===== config.mk =====
export PLATFORM = asap7
export DESIGN_NAME = uart_tx_scheduler
export DESIGN_NICKNAME = d
export VERILOG_FILES = /design/src/rtl/uart_tx_scheduler.sv
export SDC_FILE = /design/constraint.sdc
export NUM_CORES = 1
export LEC_CHECK = 0
export ABC_AREA = 1
export ABC_CLOCK_PERIOD_IN_PS = 900
export BUFFER_PORTS_ARGS = -buffer_cell BUFx2_ASAP7_75t_R
export CAP_MARGIN = 10
export CORE_MARGIN = 1
export CORE_UTILIZATION = 31
export CORNER = WC
export CTS_BUF_LIST = BUFx8_ASAP7_75t_R BUFx16f_ASAP7_75t_R
export DETAILED_ROUTE_END_ITERATION = 7
export GPL_ROUTABILITY_DRIVEN = 1
export PLACE_DENSITY_LB_ADDON = 0.12
export SETUP_SLACK_MARGIN = 2.0
export SLEW_MARGIN = 15
export SYNTH_ARGS = -nofsm -noshare
export SYNTH_HDL_FRONTEND = slang
export SYNTH_SLANG_ARGS = --single-unit

===== constraint.sdc =====
# times in ps, capacitances in fF
create_clock -name clock -period 900 [get_ports clock]
set_input_delay 90 -clock clock [delete_from_list [all_inputs] [get_ports clock]]
set_output_delay 90 -clock clock [all_outputs]
set_load 2 [all_outputs]

===== src/rtl/uart_tx_scheduler.sv =====
// Shares one 8N1 serial transmitter between two requesters (A, B) using round-robin arbitration.
// The 16x oversampling tick from the baud-rate generator paces all frame timing.
`timescale 1ns/1ps

module uart_tx_scheduler #(
    parameter int DATA_BITS  = 8,
    parameter int OVERSAMPLE = 16,
    parameter int STOP_TICKS = 16
) (
    input  logic                 clock,
    input  logic                 reset_i,
    input  logic                 tick,
    input  logic                 req_a_i,
    input  logic [DATA_BITS-1:0] data_a_i,
    input  logic                 req_b_i,
    input  logic [DATA_BITS-1:0] data_b_i,
    output logic                 grant_a_o,
    output logic                 grant_b_o,
    output logic                 owner_o,
    output logic                 tx_busy_o,
    output logic                 tx_done_o,
    output logic                 tx_o
);

    // The tick counter must hold the longer of a bit cell and the stop bit.
    localparam int CW = $clog2(OVERSAMPLE > STOP_TICKS ? OVERSAMPLE : STOP_TICKS);
    localparam int BW = (DATA_BITS > 1) ? $clog2(DATA_BITS) : 1;

    localparam logic [CW-1:0] BIT_LAST  = CW'(OVERSAMPLE - 1);
    localparam logic [CW-1:0] STOP_LAST = CW'(STOP_TICKS - 1);
    localparam logic [BW-1:0] IDX_LAST  = BW'(DATA_BITS - 1);

    typedef enum logic [1:0] {IDLE, START, DATA, STOP} state_t;

    state_t               state;
    logic [CW-1:0]        tick_cnt;
    logic [BW-1:0]        bit_idx;
    logic [DATA_BITS-1:0] shreg;
    logic                 last_grant;  // 0 = A, 1 = B
    logic                 pick_b;

    // On a tie, the requester that did not win last time gets the line.
    always_comb begin
        pick_b = req_b_i && (!req_a_i || !last_grant);
    end

    // NOTE: every register here, including the shift register, is cleared by the async reset
    // and updated with non-blocking assignments, so all of it changes together at one edge.
    always_ff @(posedge clock or posedge reset_i) begin
        if (reset_i) begin
            state      <= IDLE;
            tick_cnt   <= '0;
            bit_idx    <= '0;
            shreg      <= '0;
            last_grant <= 1'b1;
            grant_a_o  <= 1'b0;
            grant_b_o  <= 1'b0;
            owner_o    <= 1'b0;
            tx_busy_o  <= 1'b0;
            tx_done_o  <= 1'b0;
            tx_o       <= 1'b1;
        end else begin
            grant_a_o <= 1'b0;
            grant_b_o <= 1'b0;
            tx_done_o <= 1'b0;

            case (state)
                IDLE: begin
                    if (req_a_i || req_b_i) begin
                        grant_a_o  <= !pick_b;
                        grant_b_o  <= pick_b;
                        shreg      <= pick_b ? data_b_i : data_a_i;
                        owner_o    <= pick_b;
                        last_grant <= pick_b;
                        tx_busy_o  <= 1'b1;
                        tick_cnt   <= '0;
                        tx_o       <= 1'b0;
                        state      <= START;
                    end
                end

                START: begin
                    if (tick) begin
                        if (tick_cnt == BIT_LAST) begin
                            tick_cnt <= '0;
                            bit_idx  <= '0;
                            tx_o     <= shreg[0];
                            state    <= DATA;
                        end else begin
                            tick_cnt <= tick_cnt + 1'b1;
                        end
                    end
                end

                DATA: begin
                    if (tick) begin
                        if (tick_cnt == BIT_LAST) begin
                            tick_cnt <= '0;
                            shreg    <= shreg >> 1;
                            if (bit_idx == IDX_LAST) begin
                                tx_o  <= 1'b1;
                                state <= STOP;
                            end else begin
                                bit_idx <= bit_idx + 1'b1;
                                tx_o    <= shreg[1];
                            end
                        end else begin
                            tick_cnt <= tick_cnt + 1'b1;
                        end
                    end
                end

                STOP: begin
                    if (tick) begin
                        if (tick_cnt == STOP_LAST) begin
                            tick_cnt  <= '0;
                            tx_done_o <= 1'b1;
                            tx_busy_o <= 1'b0;
                            state     <= IDLE;
                        end else begin
                            tick_cnt <= tick_cnt + 1'b1;
                        end
                    end
                end

                default: state <= IDLE;
            endcase
        end
    end

endmodule


===== asap7_excerpts/config.mk =====
# Some lines of asap7/config.mk
# The design's config.mk overrides what is set with ?=.
export DONT_USE_CELLS          = *x1p*_ASAP7* *xp*_ASAP7*
export DONT_USE_CELLS          += SDF* ICG*
export IO_PLACER_H             ?= M4
export IO_PLACER_V             ?= M5
export PLACE_DENSITY ?= 0.60
export MIN_ROUTING_LAYER       ?= M2
export MIN_CLK_ROUTING_LAYER   ?= M4
export MAX_ROUTING_LAYER       ?= M7

===== asap7_excerpts/tech.lef =====
# Some lines of asap7/lef/asap7_tech_1x_201209.lef
LAYER M2
  TYPE ROUTING ;
  DIRECTION HORIZONTAL ;
  WIDTH 0.018 ;
  PITCH 0.045 0.036 ;
END M2
LAYER M3
  TYPE ROUTING ;
  DIRECTION VERTICAL ;
  PITCH 0.036 ;
  WIDTH 0.018 ;
END M3
LAYER M4
  TYPE ROUTING ;
  DIRECTION HORIZONTAL ;
  PITCH 0.048 ;
  WIDTH 0.024 ;
END M4
LAYER M5
  TYPE ROUTING ;
  DIRECTION VERTICAL ;
  PITCH 0.048 ;
  WIDTH 0.024 ;
END M5
LAYER M6
  TYPE ROUTING ;
  DIRECTION HORIZONTAL ;
  PITCH 0.064 ;
  WIDTH 0.032 ;
END M6
LAYER M7
  TYPE ROUTING ;
  DIRECTION VERTICAL ;
  PITCH 0.064 ;
  WIDTH 0.032 ;
  TYPE ROUTING ;
  DIRECTION VERTICAL ;
END M7
# Some lines of asap7/lef/asap7sc7p5t_28_R_1x_220121a.lef
SITE asap7sc7p5t
  CLASS CORE ;
  SIZE 0.054 BY 0.270 ;
END asap7sc7p5t

===== asap7_excerpts/setRC.tcl =====
# Some lines of asap7/setRC.tcl
# Resistance in kohm and capacitance in fF, per um of wire. Final timing uses extracted values instead.
set_layer_rc -layer M2 -resistance 4.62311E-02 -capacitance 1.84542E-01
set_layer_rc -layer M3 -resistance 3.63251E-02 -capacitance 1.53955E-01
set_layer_rc -layer M4 -resistance 2.03083E-02 -capacitance 1.89434E-01
set_layer_rc -layer M5 -resistance 1.93005E-02 -capacitance 1.71593E-01
set_layer_rc -layer M6 -resistance 1.18619E-02 -capacitance 1.76146E-01
set_layer_rc -layer M7 -resistance 1.25311E-02 -capacitance 1.47030E-01
set_wire_rc -signal -resistance 3.23151E-02 -capacitance 1.73323E-01
set_wire_rc -clock -resistance 5.13971E-02 -capacitance 1.44549E-01

===== asap7_excerpts/cells.lib =====
/* Parts of the Liberty data used for synthesis and timing (excerpt, values as in the source).
   Cells: for some kinds of gate, the type with the most instances after synthesis of run 1. Some
   cells of the worst setup path after layout of run 1 are included. Delay tables are given for some
   arcs of that path. All files have the units and conditions of the first. Everything else is left
   out. */
/* asap7/lib/NLDM/asap7sc7p5t_AO_RVT_SS_nldm_211120.lib.gz */
library (asap7sc7p5t_AO_RVT_SS_nldm_211120) {
  delay_model : table_lookup;
  capacitive_load_unit (1,ff);
  leakage_power_unit : "1pW";
  time_unit : "1ps";
  voltage_unit : "1V";
  nom_temperature : 100;
  nom_voltage : 0.63;
  operating_conditions (PVT_0P63V_100C) {
    process : 1;
    temperature : 100;
    voltage : 0.63;
  }
  lu_table_template (delay_template_7x7_x1) {
    variable_1 : input_net_transition;
    variable_2 : total_output_net_capacitance;
  }
  cell (AOI21x1_ASAP7_75t_R) {
    area : 0.11664;
    leakage_power () {
      value : 1808.77;
    }
    pin (Y) {
      direction : output;
      function : "(!A1 * !B) + (!A2 * !B)";
      max_capacitance : 23.04;
      timing () {
        related_pin : "A2";
        timing_sense : negative_unate;
        timing_type : combinational;
        cell_fall (delay_template_7x7_x1) {
          index_1 ("5, 10, 20, 40, 80, 160, 320");
          index_2 ("0.36, 0.72, 1.44, 2.88, 5.76, 11.52, 23.04");
          values ( \
            "9.17228, 10.7989, 14.006, 20.3367, 32.9258, 58.0341, 108.189", \
            "10.5141, 12.1533, 15.3691, 21.7282, 34.3128, 59.4333, 109.574", \
            "12.8582, 14.7071, 18.0327, 24.4116, 37.0325, 62.1217, 112.219", \
            "16.4604, 18.6395, 22.541, 29.6529, 42.3561, 67.3066, 117.723", \
            "21.5378, 24.4208, 29.4276, 37.9724, 52.5828, 78.2096, 128.611", \
            "28.1903, 32.1549, 38.9554, 50.2978, 68.5591, 98.1396, 150.36", \
            "37.0893, 42.5144, 51.7831, 67.3349, 91.6053, 128.979, 189.995" \
          );
        }
      }
    }
    pin (A1) {
      direction : input;
      capacitance : 1.02945;
    }
    pin (A2) {
      direction : input;
      capacitance : 0.885352;
    }
    pin (B) {
      direction : input;
      capacitance : 1.06635;
    }
  }
}
/* asap7/lib/NLDM/asap7sc7p5t_INVBUF_RVT_SS_nldm_220122.lib.gz */
library (asap7sc7p5t_INVBUF_RVT_SS_nldm_211120) {
  lu_table_template (delay_template_7x7_x1) {
    variable_1 : input_net_transition;
    variable_2 : total_output_net_capacitance;
  }
  cell (INVx1_ASAP7_75t_R) {
    area : 0.04374;
    leakage_power () {
      value : 707.158;
    }
    pin (Y) {
      direction : output;
      function : "!A";
      max_capacitance : 46.08;
    }
    pin (A) {
      direction : input;
      capacitance : 0.578766;
    }
  }
  cell (INVx2_ASAP7_75t_R) {
    area : 0.05832;
    pin (Y) {
      direction : output;
      function : "!A";
      max_capacitance : 92.16;
      timing () {
        related_pin : "A";
        timing_sense : negative_unate;
        timing_type : combinational;
        cell_fall (delay_template_7x7_x1) {
          index_1 ("5, 10, 20, 40, 80, 160, 320");
          index_2 ("1.44, 2.88, 5.76, 11.52, 23.04, 46.08, 92.16");
          values ( \
            "7.64839, 11.1772, 18.1694, 32.1173, 59.9632, 115.725, 227.122", \
            "9.46342, 13.0007, 20.0403, 33.9318, 61.8148, 117.44, 228.859", \
            "12.669, 16.7959, 23.8112, 37.7325, 65.6073, 121.241, 232.515", \
            "17.0873, 22.8326, 31.5101, 45.5291, 73.4547, 129.268, 240.304", \
            "23.0666, 31.2309, 43.3065, 60.842, 88.9141, 143.928, 254.577", \
            "31.041, 42.288, 59.2652, 84.1483, 119.386, 175.811, 286.956", \
            "41.5641, 57.5085, 81.2322, 115.708, 165.692, 236.708, 349.171" \
          );
        }
      }
    }
    pin (A) {
      direction : input;
      capacitance : 1.10936;
    }
  }
}
/* asap7/lib/NLDM/asap7sc7p5t_OA_RVT_SS_nldm_211120.lib.gz */
library (asap7sc7p5t_OA_RVT_SS_nldm_211120) {
  cell (OAI21x1_ASAP7_75t_R) {
    area : 0.11664;
    leakage_power () {
      value : 1909.21;
    }
    pin (Y) {
      direction : output;
      function : "(!A1 * !A2) + (!B)";
      max_capacitance : 46.08;
    }
    pin (A1) {
      direction : input;
      capacitance : 1.02824;
    }
    pin (A2) {
      direction : input;
      capacitance : 0.874367;
    }
    pin (B) {
      direction : input;
      capacitance : 1.16756;
    }
  }
}
/* asap7/lib/NLDM/asap7sc7p5t_SEQ_RVT_SS_nldm_220123.lib */
library (asap7sc7p5t_SEQ_RVT_SS_nldm_220123) {
  cell (DFFASRHQNx1_ASAP7_75t_R) {
    area : 0.37908;
    leakage_power () {
      value : 4004.39;
    }
    pin (QN) {
      direction : output;
      function : "IQN";
      max_capacitance : 46.08;
    }
    pin (CLK) {
      direction : input;
      capacitance : 0.433982;
    }
    pin (D) {
      direction : input;
      capacitance : 0.527811;
    }
    pin (RESETN) {
      direction : input;
      capacitance : 0.704025;
    }
    pin (SETN) {
      direction : input;
      capacitance : 1.02641;
    }
    ff (IQN,IQNN) {
      clear : "!SETN";
      clocked_on : "CLK";
      next_state : "!D";
      preset : "!RESETN";
    }
  }
}
/* asap7/lib/NLDM/asap7sc7p5t_SIMPLE_RVT_SS_nldm_211120.lib.gz */
library (asap7sc7p5t_SIMPLE_RVT_SS_nldm_211120) {
  cell (NOR2x1_ASAP7_75t_R) {
    area : 0.08748;
    leakage_power () {
      value : 1352.53;
    }
    pin (Y) {
      direction : output;
      function : "(!A * !B)";
      max_capacitance : 46.08;
    }
    pin (A) {
      direction : input;
      capacitance : 0.940205;
    }
    pin (B) {
      direction : input;
      capacitance : 0.955654;
    }
  }
}

[The excerpt's cells in the synthesized netlist of run 1]
Cells by type
  INVx1: number 32, total area 1.400 µm²
  OAI21x1: number 30, total area 3.499 µm²
  NOR2x1: number 29, total area 2.537 µm²
  DFFASRHQNx1: number 24, total area 9.098 µm²
  AOI21x1: number 22, total area 2.566 µm²
  INVx2: number 2, total area 0.117 µm²
  other types (19): number 59, total area 6.226 µm²
  all cells: number 198, total area 25.442 µm²

[Cell delays on the worst setup path of the routed design of run 1]
Extracted parasitics: loads include the wires, and delays are computed at the effective capacitance, not at the whole load.
Launch
  kind: flip-flop to flip-flop
  launch clock arrival: 63.9 ps
Arcs
  DFFASRHQNx1: pins CLK->QN, edges rise->rise, wire delay to the input 0.0 ps, slew at the input 25.6 ps, output load 13.40 fF, cell delay 176.9 ps
  INVx2: pins A->Y, edges rise->fall, wire delay to the input 1.4 ps, slew at the input 213.3 ps, output load 4.19 fF, cell delay 55.9 ps
  NOR2x2: pins B->Y, edges fall->rise, wire delay to the input 0.2 ps, slew at the input 68.0 ps, output load 6.51 fF, cell delay 46.9 ps
  AOI21x1: pins A2->Y, edges rise->fall, wire delay to the input 0.2 ps, slew at the input 77.1 ps, output load 8.44 fF, cell delay 63.3 ps
  OR2x2: pins B->Y, edges fall->fall, wire delay to the input 0.5 ps, slew at the input 94.4 ps, output load 8.62 fF, cell delay 78.8 ps
  OAI21x1: pins A1->Y, edges fall->rise, wire delay to the input 0.8 ps, slew at the input 56.8 ps, output load 0.82 fF, cell delay 28.6 ps
End of the path
  arrival: 517.5 ps
  required time: 934.4 ps
  setup slack: 416.8 ps

==> results by stage, run 1 <==
Clock tree:
- The total of hold buffers inserted after clock tree synthesis is 0.
- Once the clock tree was built, the setup fixing pass inserted 0 buffers.
- The longest clock path from root to sink contains 2 buffers.
- The clock root buffer is BUFx8_ASAP7_75t_R.
- The TritonCTS clock tree is built.
- After clock tree synthesis, the clock-pin slew on the worst setup and hold paths is 26 ps.
- In this run the number of H-tree levels came out at 1.
- The clock insertion delay at the later pin of the skew report is around 65 ps.
- Clock tree synthesis inserted a total of 3 buffers.
- The clock net sink count is 24.
- The post-cts sizing count is 0.

Critical path:
- The most critical setup path has its startpoint at state[0].
- The signal on the critical path passes through INVx2, NOR2x2, AOI21x1, OR2x2, OAI21x1.
- The worst reg2reg path depth is 5.
- The capturing instance or port of the critical path is shreg[6].
- The worst setup path is captured at a flop.
- The launching element type of the critical path is a flop.
- The data arrival time of the critical path is between 500 and 600 ps.
- The origin of the critical flop-to-flop path is state[0].
- Of all nets on the critical path, the largest fanout is 15.
- The data required time of the worst path is roughly 930 ps.
- The largest stage delay on the critical path is 177 ps.
- The worst setup path is of the flop to flop kind.
- The cell at the slowest stage of the critical path is DFFASRHQNx1_ASAP7_75t_R.
- The endpoint identified for the worst register-to-register timing path is shreg[6].
- In this run the register-to-register setup slack is approximately 420 ps.

Die:
- The die covers between 100 and 150 µm².
- 27 I/O pins were placed.
- For this configuration, the core starts out at a cell density of 0.317.
- The placeable core region is around 80 µm².
- The initialized floorplan defines 33 standard-cell rows.
- The die width is roughly 11 µm.
- In this run the vertical extent of the chip is ~11 µm.

Routing:
- The average vias per placed instance is ~5.5.
- The number of iterations in the first detailed-routing pass is 4.
- The via count of the routed design is around 1700.
- The routed design has between 400 and 500 µm of wire.
- The residual antenna-violating net count after detailed routing is 0.
- After detailed routing, the average wire length per cell comes to approximately 1.5 µm.
- The detailed router finished its first iteration with 50 violations.
- The post-route DRC violation count is 0.

Yosys:
- The synthesized area is ~25 µm².
- After synthesis, the netlist uses 25 different library cells.
- The flip-flop cell with the highest count after synthesis is DFFASRHQNx1_ASAP7_75t_R.
- Counting flops and latches in the post-synthesis netlist gives 24.
- The sequential cell area fraction in the yosys report is 0.358.
- The post-synthesis area per instance is between 0.1 and 0.15 µm².
- Synthesis produced approximately 200 cells.
- For this run, the number of Yosys warnings is 1.
- The async set or reset register ratio after synthesis is 1.00.

Timing:
- The highest attainable clock frequency is approximately 2100 MHz.
- For the pin with the worst max-slew slack, the measured transition is approximately 210 ps.
- Clock skew on the completed layout was measured at 3.37 ps.
- Of the available clock period, the critical path in the final layout requires 0.537.
- Setup repair after global routing left no endpoint under its margin.
- The smallest setup slack after layout is between 400 and 500 ps.
- The final critical path time including I/O delays and setup is ~480 ps.
- The final number of hold-violating endpoints came to 0.
- The final setup violation count is 0.
- The headroom to the max-slew limit is 0.333.
- The final max-slew violation count was 0.
- Adding up every negative setup slack in the final design gives 0 ps.

Worst hold path:
- The path type of the worst min-delay path is input pin to flop.
- The hold path startpoint is tick.

Placed design:
- The cell area reported after detailed placement is about 29 µm².
- The detailed-placement wirelength estimate is between 300 and 400 µm.
- The congestion estimate from routability-driven global placement came to roughly 0.53.
- The worst slack at placement is between 400 and 500 ps.
- Buffers placed on the I/O ports in this run total 26.

Cells and area:
- The most common cell after layout, fill and taps aside is INVx1_ASAP7_75t_R.
- The proportion of layout cells with a drive suffix above 1 is 0.197.
- The area growth from synthesis to layout is 17.5%.
- The net count of the finished layout is between 200 and 300.
- Measured on the finished design, the core utilization comes to 0.372.
- The final instance area is approximately 30 µm².
- The repair_antennas step left the layout with diodes totalling 0.
- The footprint of the multi-input gates is between 10 and 15 µm².
- Summing all flip-flop and latch instances after layout gives just over 9 µm².
- The fill cell instance count of the final layout is between 400 and 500.
- In the layout the commonest cells are 32 x INVx1_ASAP7_75t_R, 30 x OAI21x1_ASAP7_75t_R, 29 x NOR2x1_ASAP7_75t_R.

Power:
- The standby leakage power is 259 nW.
- The share of total power dissipated in combinational logic is 0.555.
- The fraction of power consumed by sequential logic is 0.305.
- The worst-case IR drop observed on VDD is 0.00118 V.
- In this run the power spent charging and discharging nets is approximately 0.065 mW.
- The power per standard cell area is roughly 4700 nW/µm².
- The clock share of power is 0.141.
- The cell-internal power is ~0.075 mW.
- Of the total power, the share spent switching nets is 0.464.

GRT:
- The number of global-route vias before repair is between 1500 and 2000.
- The total track usage is 0.0496.
- Global routing finished with a remaining overflow of 0.
- The global-route wire length before repair is 779 µm.
- Entering global routing, the biggest net connects 25 pins.

Flow run:
- The number of max-capacitance violations reported is 0.

Outcome:
- The run finished with clean final reports.
power groups by stage:
stage          sequential (mW)  clock [mW]  combinational, mW
2_1_floorplan           0.0382           0             0.0798
3_3_place_gp            0.0430           0             0.0785
3_5_place_dp            0.0432           0             0.0781
4_1_cts                 0.0427      0.0201             0.0783
5_1_grt                 0.0433      0.0207             0.0823
6_report                0.0426      0.0197             0.0775
synth_stat cells, types with 2 or more instances:
| library cell | instances | area, µm² |
|---|---|---|
| AND3x1_ASAP7_75t_R | 10 | 0.875 |
| XNOR2x2_ASAP7_75t_R | 2 | 0.321 |
| NOR2x2_ASAP7_75t_R | 2 | 0.292 |
| NAND2x1_ASAP7_75t_R | 17 | 1.49 |
| DFFASRHQNx1_ASAP7_75t_R | 24 | 9.10 |
| AOI21x1_ASAP7_75t_R | 22 | 2.57 |
| INVx2_ASAP7_75t_R | 2 | 0.117 |
| OR2x2_ASAP7_75t_R | 2 | 0.175 |
| NOR2x1_ASAP7_75t_R | 29 | 2.54 |
| OAI21x1_ASAP7_75t_R | 30 | 3.50 |
| BUFx6f_ASAP7_75t_R | 2 | 0.292 |
| AND2x2_ASAP7_75t_R | 5 | 0.437 |
| XOR2x2_ASAP7_75t_R | 2 | 0.321 |
| INVx1_ASAP7_75t_R | 32 | 1.40 |
| BUFx12f_ASAP7_75t_R | 2 | 0.525 |
| BUFx2_ASAP7_75t_R | 3 | 0.219 |
| AO21x1_ASAP7_75t_R | 4 | 0.350 |
layer usage:
layer	track usage	routed length, µm	share of wire
M7	0	0	0
M6	0	0	0
M5	0.0106	17	0.036
M4	0.0154	19	0.041
M3	0.101	230	0.49
M2	0.114	201	0.43
worst min-delay path by stage:
stage | end | slack, ps | cells after the start
6_report | tx_done_o | 74 | 2
5_1_grt | tx_done_o | 76 | 2
4_1_cts | tx_done_o | 73 | 2
3_5_place_dp | tx_busy_o | 83 | 1
3_3_place_gp | tx_busy_o | 84 | 1
2_1_floorplan | tx_busy_o | 80 | 1
worst max-delay path, delay by kind of cell (launching register included):
family	cells	cell delay, ps
DFF	1	177
AOI/OAI and AO/OA	2	92
buffers and inverters	1	56
and+or+nand+nor	2	126
sequential cells by signal (all words and copies together), names as in the netlist:
register    flops
bit_idx         3
grant_a_o       1
grant_b_o       1
last_grant      1
owner_o         1
shreg           8
state           2
tick_cnt        4
tx_busy_o       1
tx_done_o       1
tx_o            1
area by class of cell:
cell class                 instances  area share
multi-input combinational        131       0.456
sequential                        24       0.304
timing repair buffer              27      0.0659
tap                               66      0.0644
inverter                          34      0.0507
tie                               24      0.0351
clock buffer                       4      0.0234
kinds of logic after synthesis:
family	Yosys count	synth area share
XOR/XNOR	4	0.0252
other	1	0.00172
AND/OR/NAND/NOR	68	0.244
AO/OA/AOI/OAI	59	0.267
buffers and inverters	42	0.105
flip-flops	24	0.358
metrics by stage:
step | std cells | power (mW) | hold slack, ps
floorplan | 221 | 0.118 | 79.8
global placement | 306 | 0.121 | 83.6
detailed placement | 306 | 0.121 | 83.2
CTS | 310 | 0.141 | 73.3
global route | 310 | 0.146 | 76.0
finish | 310 | 0.140 | 74.1
Note: power is estimated with default switching activity, not from simulation.
==> inputs of run 2 (changes only) <==
--- a/config.mk
+++ b/config.mk
@@ -6,7 +6,7 @@
 export NUM_CORES = 1
 export LEC_CHECK = 0
 export ABC_AREA = 1
-export ABC_CLOCK_PERIOD_IN_PS = 900
+export ABC_CLOCK_PERIOD_IN_PS = 470
 export BUFFER_PORTS_ARGS = -buffer_cell BUFx2_ASAP7_75t_R
 export CAP_MARGIN = 10
 export CORE_MARGIN = 1
==> constraint.sdc (replaced) <==
# times in ps, capacitances in fF
create_clock -name clock -period 470 [get_ports clock]
set_input_delay 47 -clock clock [delete_from_list [all_inputs] [get_ports clock]]
set_output_delay 47 -clock clock [all_outputs]
set_load 2 [all_outputs]
==> results by stage, run 2 (synthesized netlist as in run 1, its figures left out) <==
Timing:
- In this run the tightest slew margin relative to its limit is 0.423.
- Setup total negative slack on the finished layout was measured at 0 ps.
- The transition time at the pin with the least slew margin is between 150 and 200 ps.
- Setup repair after global routing left no endpoint under its margin.
- Setup violations remaining at the end of the flow were counted as 0.
- For this run, the top clock speed supported by timing is approximately 2400 MHz.
- Across the routed clock network, the largest skew measured is 2.87 ps.
- Of the available clock period, the critical path in the final layout requires 0.877.
- The final max-slew violation count was 0.
- The worst-case hold slack is between 10 and 15 ps.
- The final number of hold-violating endpoints was 0.
- Subtracting the final worst setup slack from the clock period gives a little over 400 ps.

Cells and area:
- The net count of the finished layout is 270.
- The top register by number of flip-flops is shreg.
- The library cells used most frequently in the layout, excluding fill and tap cells, are 32 x INVx1_ASAP7_75t_R, 30 x OAI21x1_ASAP7_75t_R, 29 x NOR2x1_ASAP7_75t_R, 29 x BUFx2_ASAP7_75t_R.
- In the final layout, the registers with the most flip-flops are shreg (8), tick_cnt (4), bit_idx (3).
- The core occupancy in the finished layout is 0.374.
- The finished cells cover 30.0 µm².
- Compared with the post-synthesis result, the final layout area differs by 18.1%.
- The fill cell instance count of the final layout is between 400 and 500.
- The final antenna diode count is 0.
- In the final layout, the share of cells above drive strength 1 is 0.206.
- Leaving out fill and tap cells, the most frequent cell in the layout is INVx1_ASAP7_75t_R.
- The flip-flop count of the largest register, all copies and words added is 8.

Critical path:
- The number of cells on the worst reg-to-reg path is 5.
- STA classifies the critical path startpoint as a flop.
- The worst register-to-register path ends at bit_idx[1].
- The worst register-to-register path begins at state[1].
- The kind of end point of the critical path is a flop.
- The data arrival time of the critical path is 448 ps.
- The data required time of the worst path is ~510 ps.
- Along the worst path, the maximum fanout reaches 9.
- Setup slack on the worst reg-to-reg path comes out at 58 ps.
- The startpoint-to-endpoint class of the critical path is flop to flop.

Clock tree:
- At the later pin of the worst-skew pair, clock insertion delay measures roughly 65 ps.
- CTS saw 24 sinks.
- TritonCTS built the clock tree.
- The number of setup buffers added after CTS is 0.
- No sink is reached through more buffers than the 2 on the longest clock path.
- The maximum level of the CTS H-tree is 1.
- After clock tree synthesis, the repair step resized 0 gates.
- TritonCTS created 3 clock buffers.
- The total of hold buffers inserted after clock tree synthesis is 0.
- The clock slew seen by the registers of the worst setup and hold paths is roughly 25 ps.
- The root buffer cell chosen for the clock tree is BUFx8_ASAP7_75t_R.

Die:
- The total die area is roughly 120 µm².
- The die is 11.1 µm wide.
- Measured along the y axis, the die boundary spans around 11 µm.
- The initialized floorplan defines 33 standard-cell rows.
- The I/O pin total is 27.
- The core region is 80.4 µm².
- For this configuration, the core starts out at a cell density of 0.317.

GRT:
- The first global-routing pass estimated 819 µm of wire.
- The maximum number of pins on one net before global-route repair is 16.
- The fraction of M3 tracks used by global routing is 0.109.
- The total track usage is 0.0518.
- The highest-utilization routing layer at the global route stage is M2.
- The M2 track utilization from global routing is 0.115.
- The number of global-route vias before repair is 1786.
- The final global-route overflow total is 0.
- For this run, global-route usage on M4 was measured as 0.0171.

Placed design:
- At the end of routability-driven placement, the weighted congestion stood at around 0.54.
- The cell area reported after detailed placement is between 20 and 30 µm².
- The total of buffers placed on input and output ports is 26.
- Summed over all nets, the half-perimeter wirelength after detailed placement is 393 µm.

Power:
- For this design the ratio of total power to cell area is around 9000 nW/µm².
- The total chip power is ~0.27 mW.
- The analysis attributes to cell leakage a power of about 260 nW.
- The largest vdd supply drop is roughly 0.0022 V.

Flow run:
- Max-cap violations in this run came to 0.

Routing:
- The residual antenna-violating net count after detailed routing is 0.
- Before antenna repair, the detailed router went through 2 iterations.
- The post-detailed-routing wire length is about 490 µm.
- The via count of the routed design is 1731.
- After detailed routing, the average wire length per cell comes to 1.55 µm.
- The detailed router finished its first iteration with 22 violations.
- The average vias per placed instance is ~5.5.
- For this run, design rule violations remaining after detail routing come to 0.

Worst hold path:
- The path type of the worst min-delay path is input pin to asynchronous set/reset pin.

Outcome:
- The run finished with clean final reports.
run 2: worst max-delay path: stages, from the launching register on:
cell and delay (ps):
DFFASRHQNx1_ASAP7_75t_R 122, BUFx3_ASAP7_75t_R 60, NOR2x2_ASAP7_75t_R 38, INVx1_ASAP7_75t_R 75, OR3x1_ASAP7_75t_R 67, OAI21x1_ASAP7_75t_R 19
run 2: report_power, final:
part	total (mW)	leakage [nW]	internal [mW]	switching [mW]
sequential	0.0752	52.4	0.0643	0.0109
clock	0.0316	9.90	0.0171	0.0145
combinational	0.159	199	0.0587	0.100
total	0.266	262	0.140	0.126
run 2: stage by stage:
stage,std cells,worst slack (ps)
final,313,57.6
after global routing,313,42.2
after CTS,313,55.0
after detailed placement,310,54.6
after global placement,310,58.3
after floorplan,221,71.1
run 2: final cells by class:
cell class | count | area, µm² | area share
clock buffers | 3 | 0.525 | 0.0175
repair buffers | 31 | 2.29 | 0.0762
flip-flops and latches | 24 | 9.10 | 0.303
multi-input cells | 131 | 13.6 | 0.454
well taps | 66 | 1.92 | 0.0641
inverters | 34 | 1.52 | 0.0505
tie cells | 24 | 1.05 | 0.0350
run 2: worst max path at each step:
stage          slack, ps   startpoint         end
3_5_place_dp          55     state[1]  bit_idx[1]
3_3_place_gp          58     state[1]  bit_idx[1]
6_report              58     state[1]  bit_idx[1]
2_1_floorplan         71  tick_cnt[0]    shreg[7]
4_1_cts               55     state[1]  bit_idx[1]
5_1_grt               42     state[1]        tx_o
run 2: per-layer routing:
layer	wire, µm	part of all wire	vias up
M1	-	-	698
M2	203	0.42	956
M3	242	0.50	56
M4	24	0.049	21
M5	15	0.031	0
M6	0	0	0
M7	0	0	-
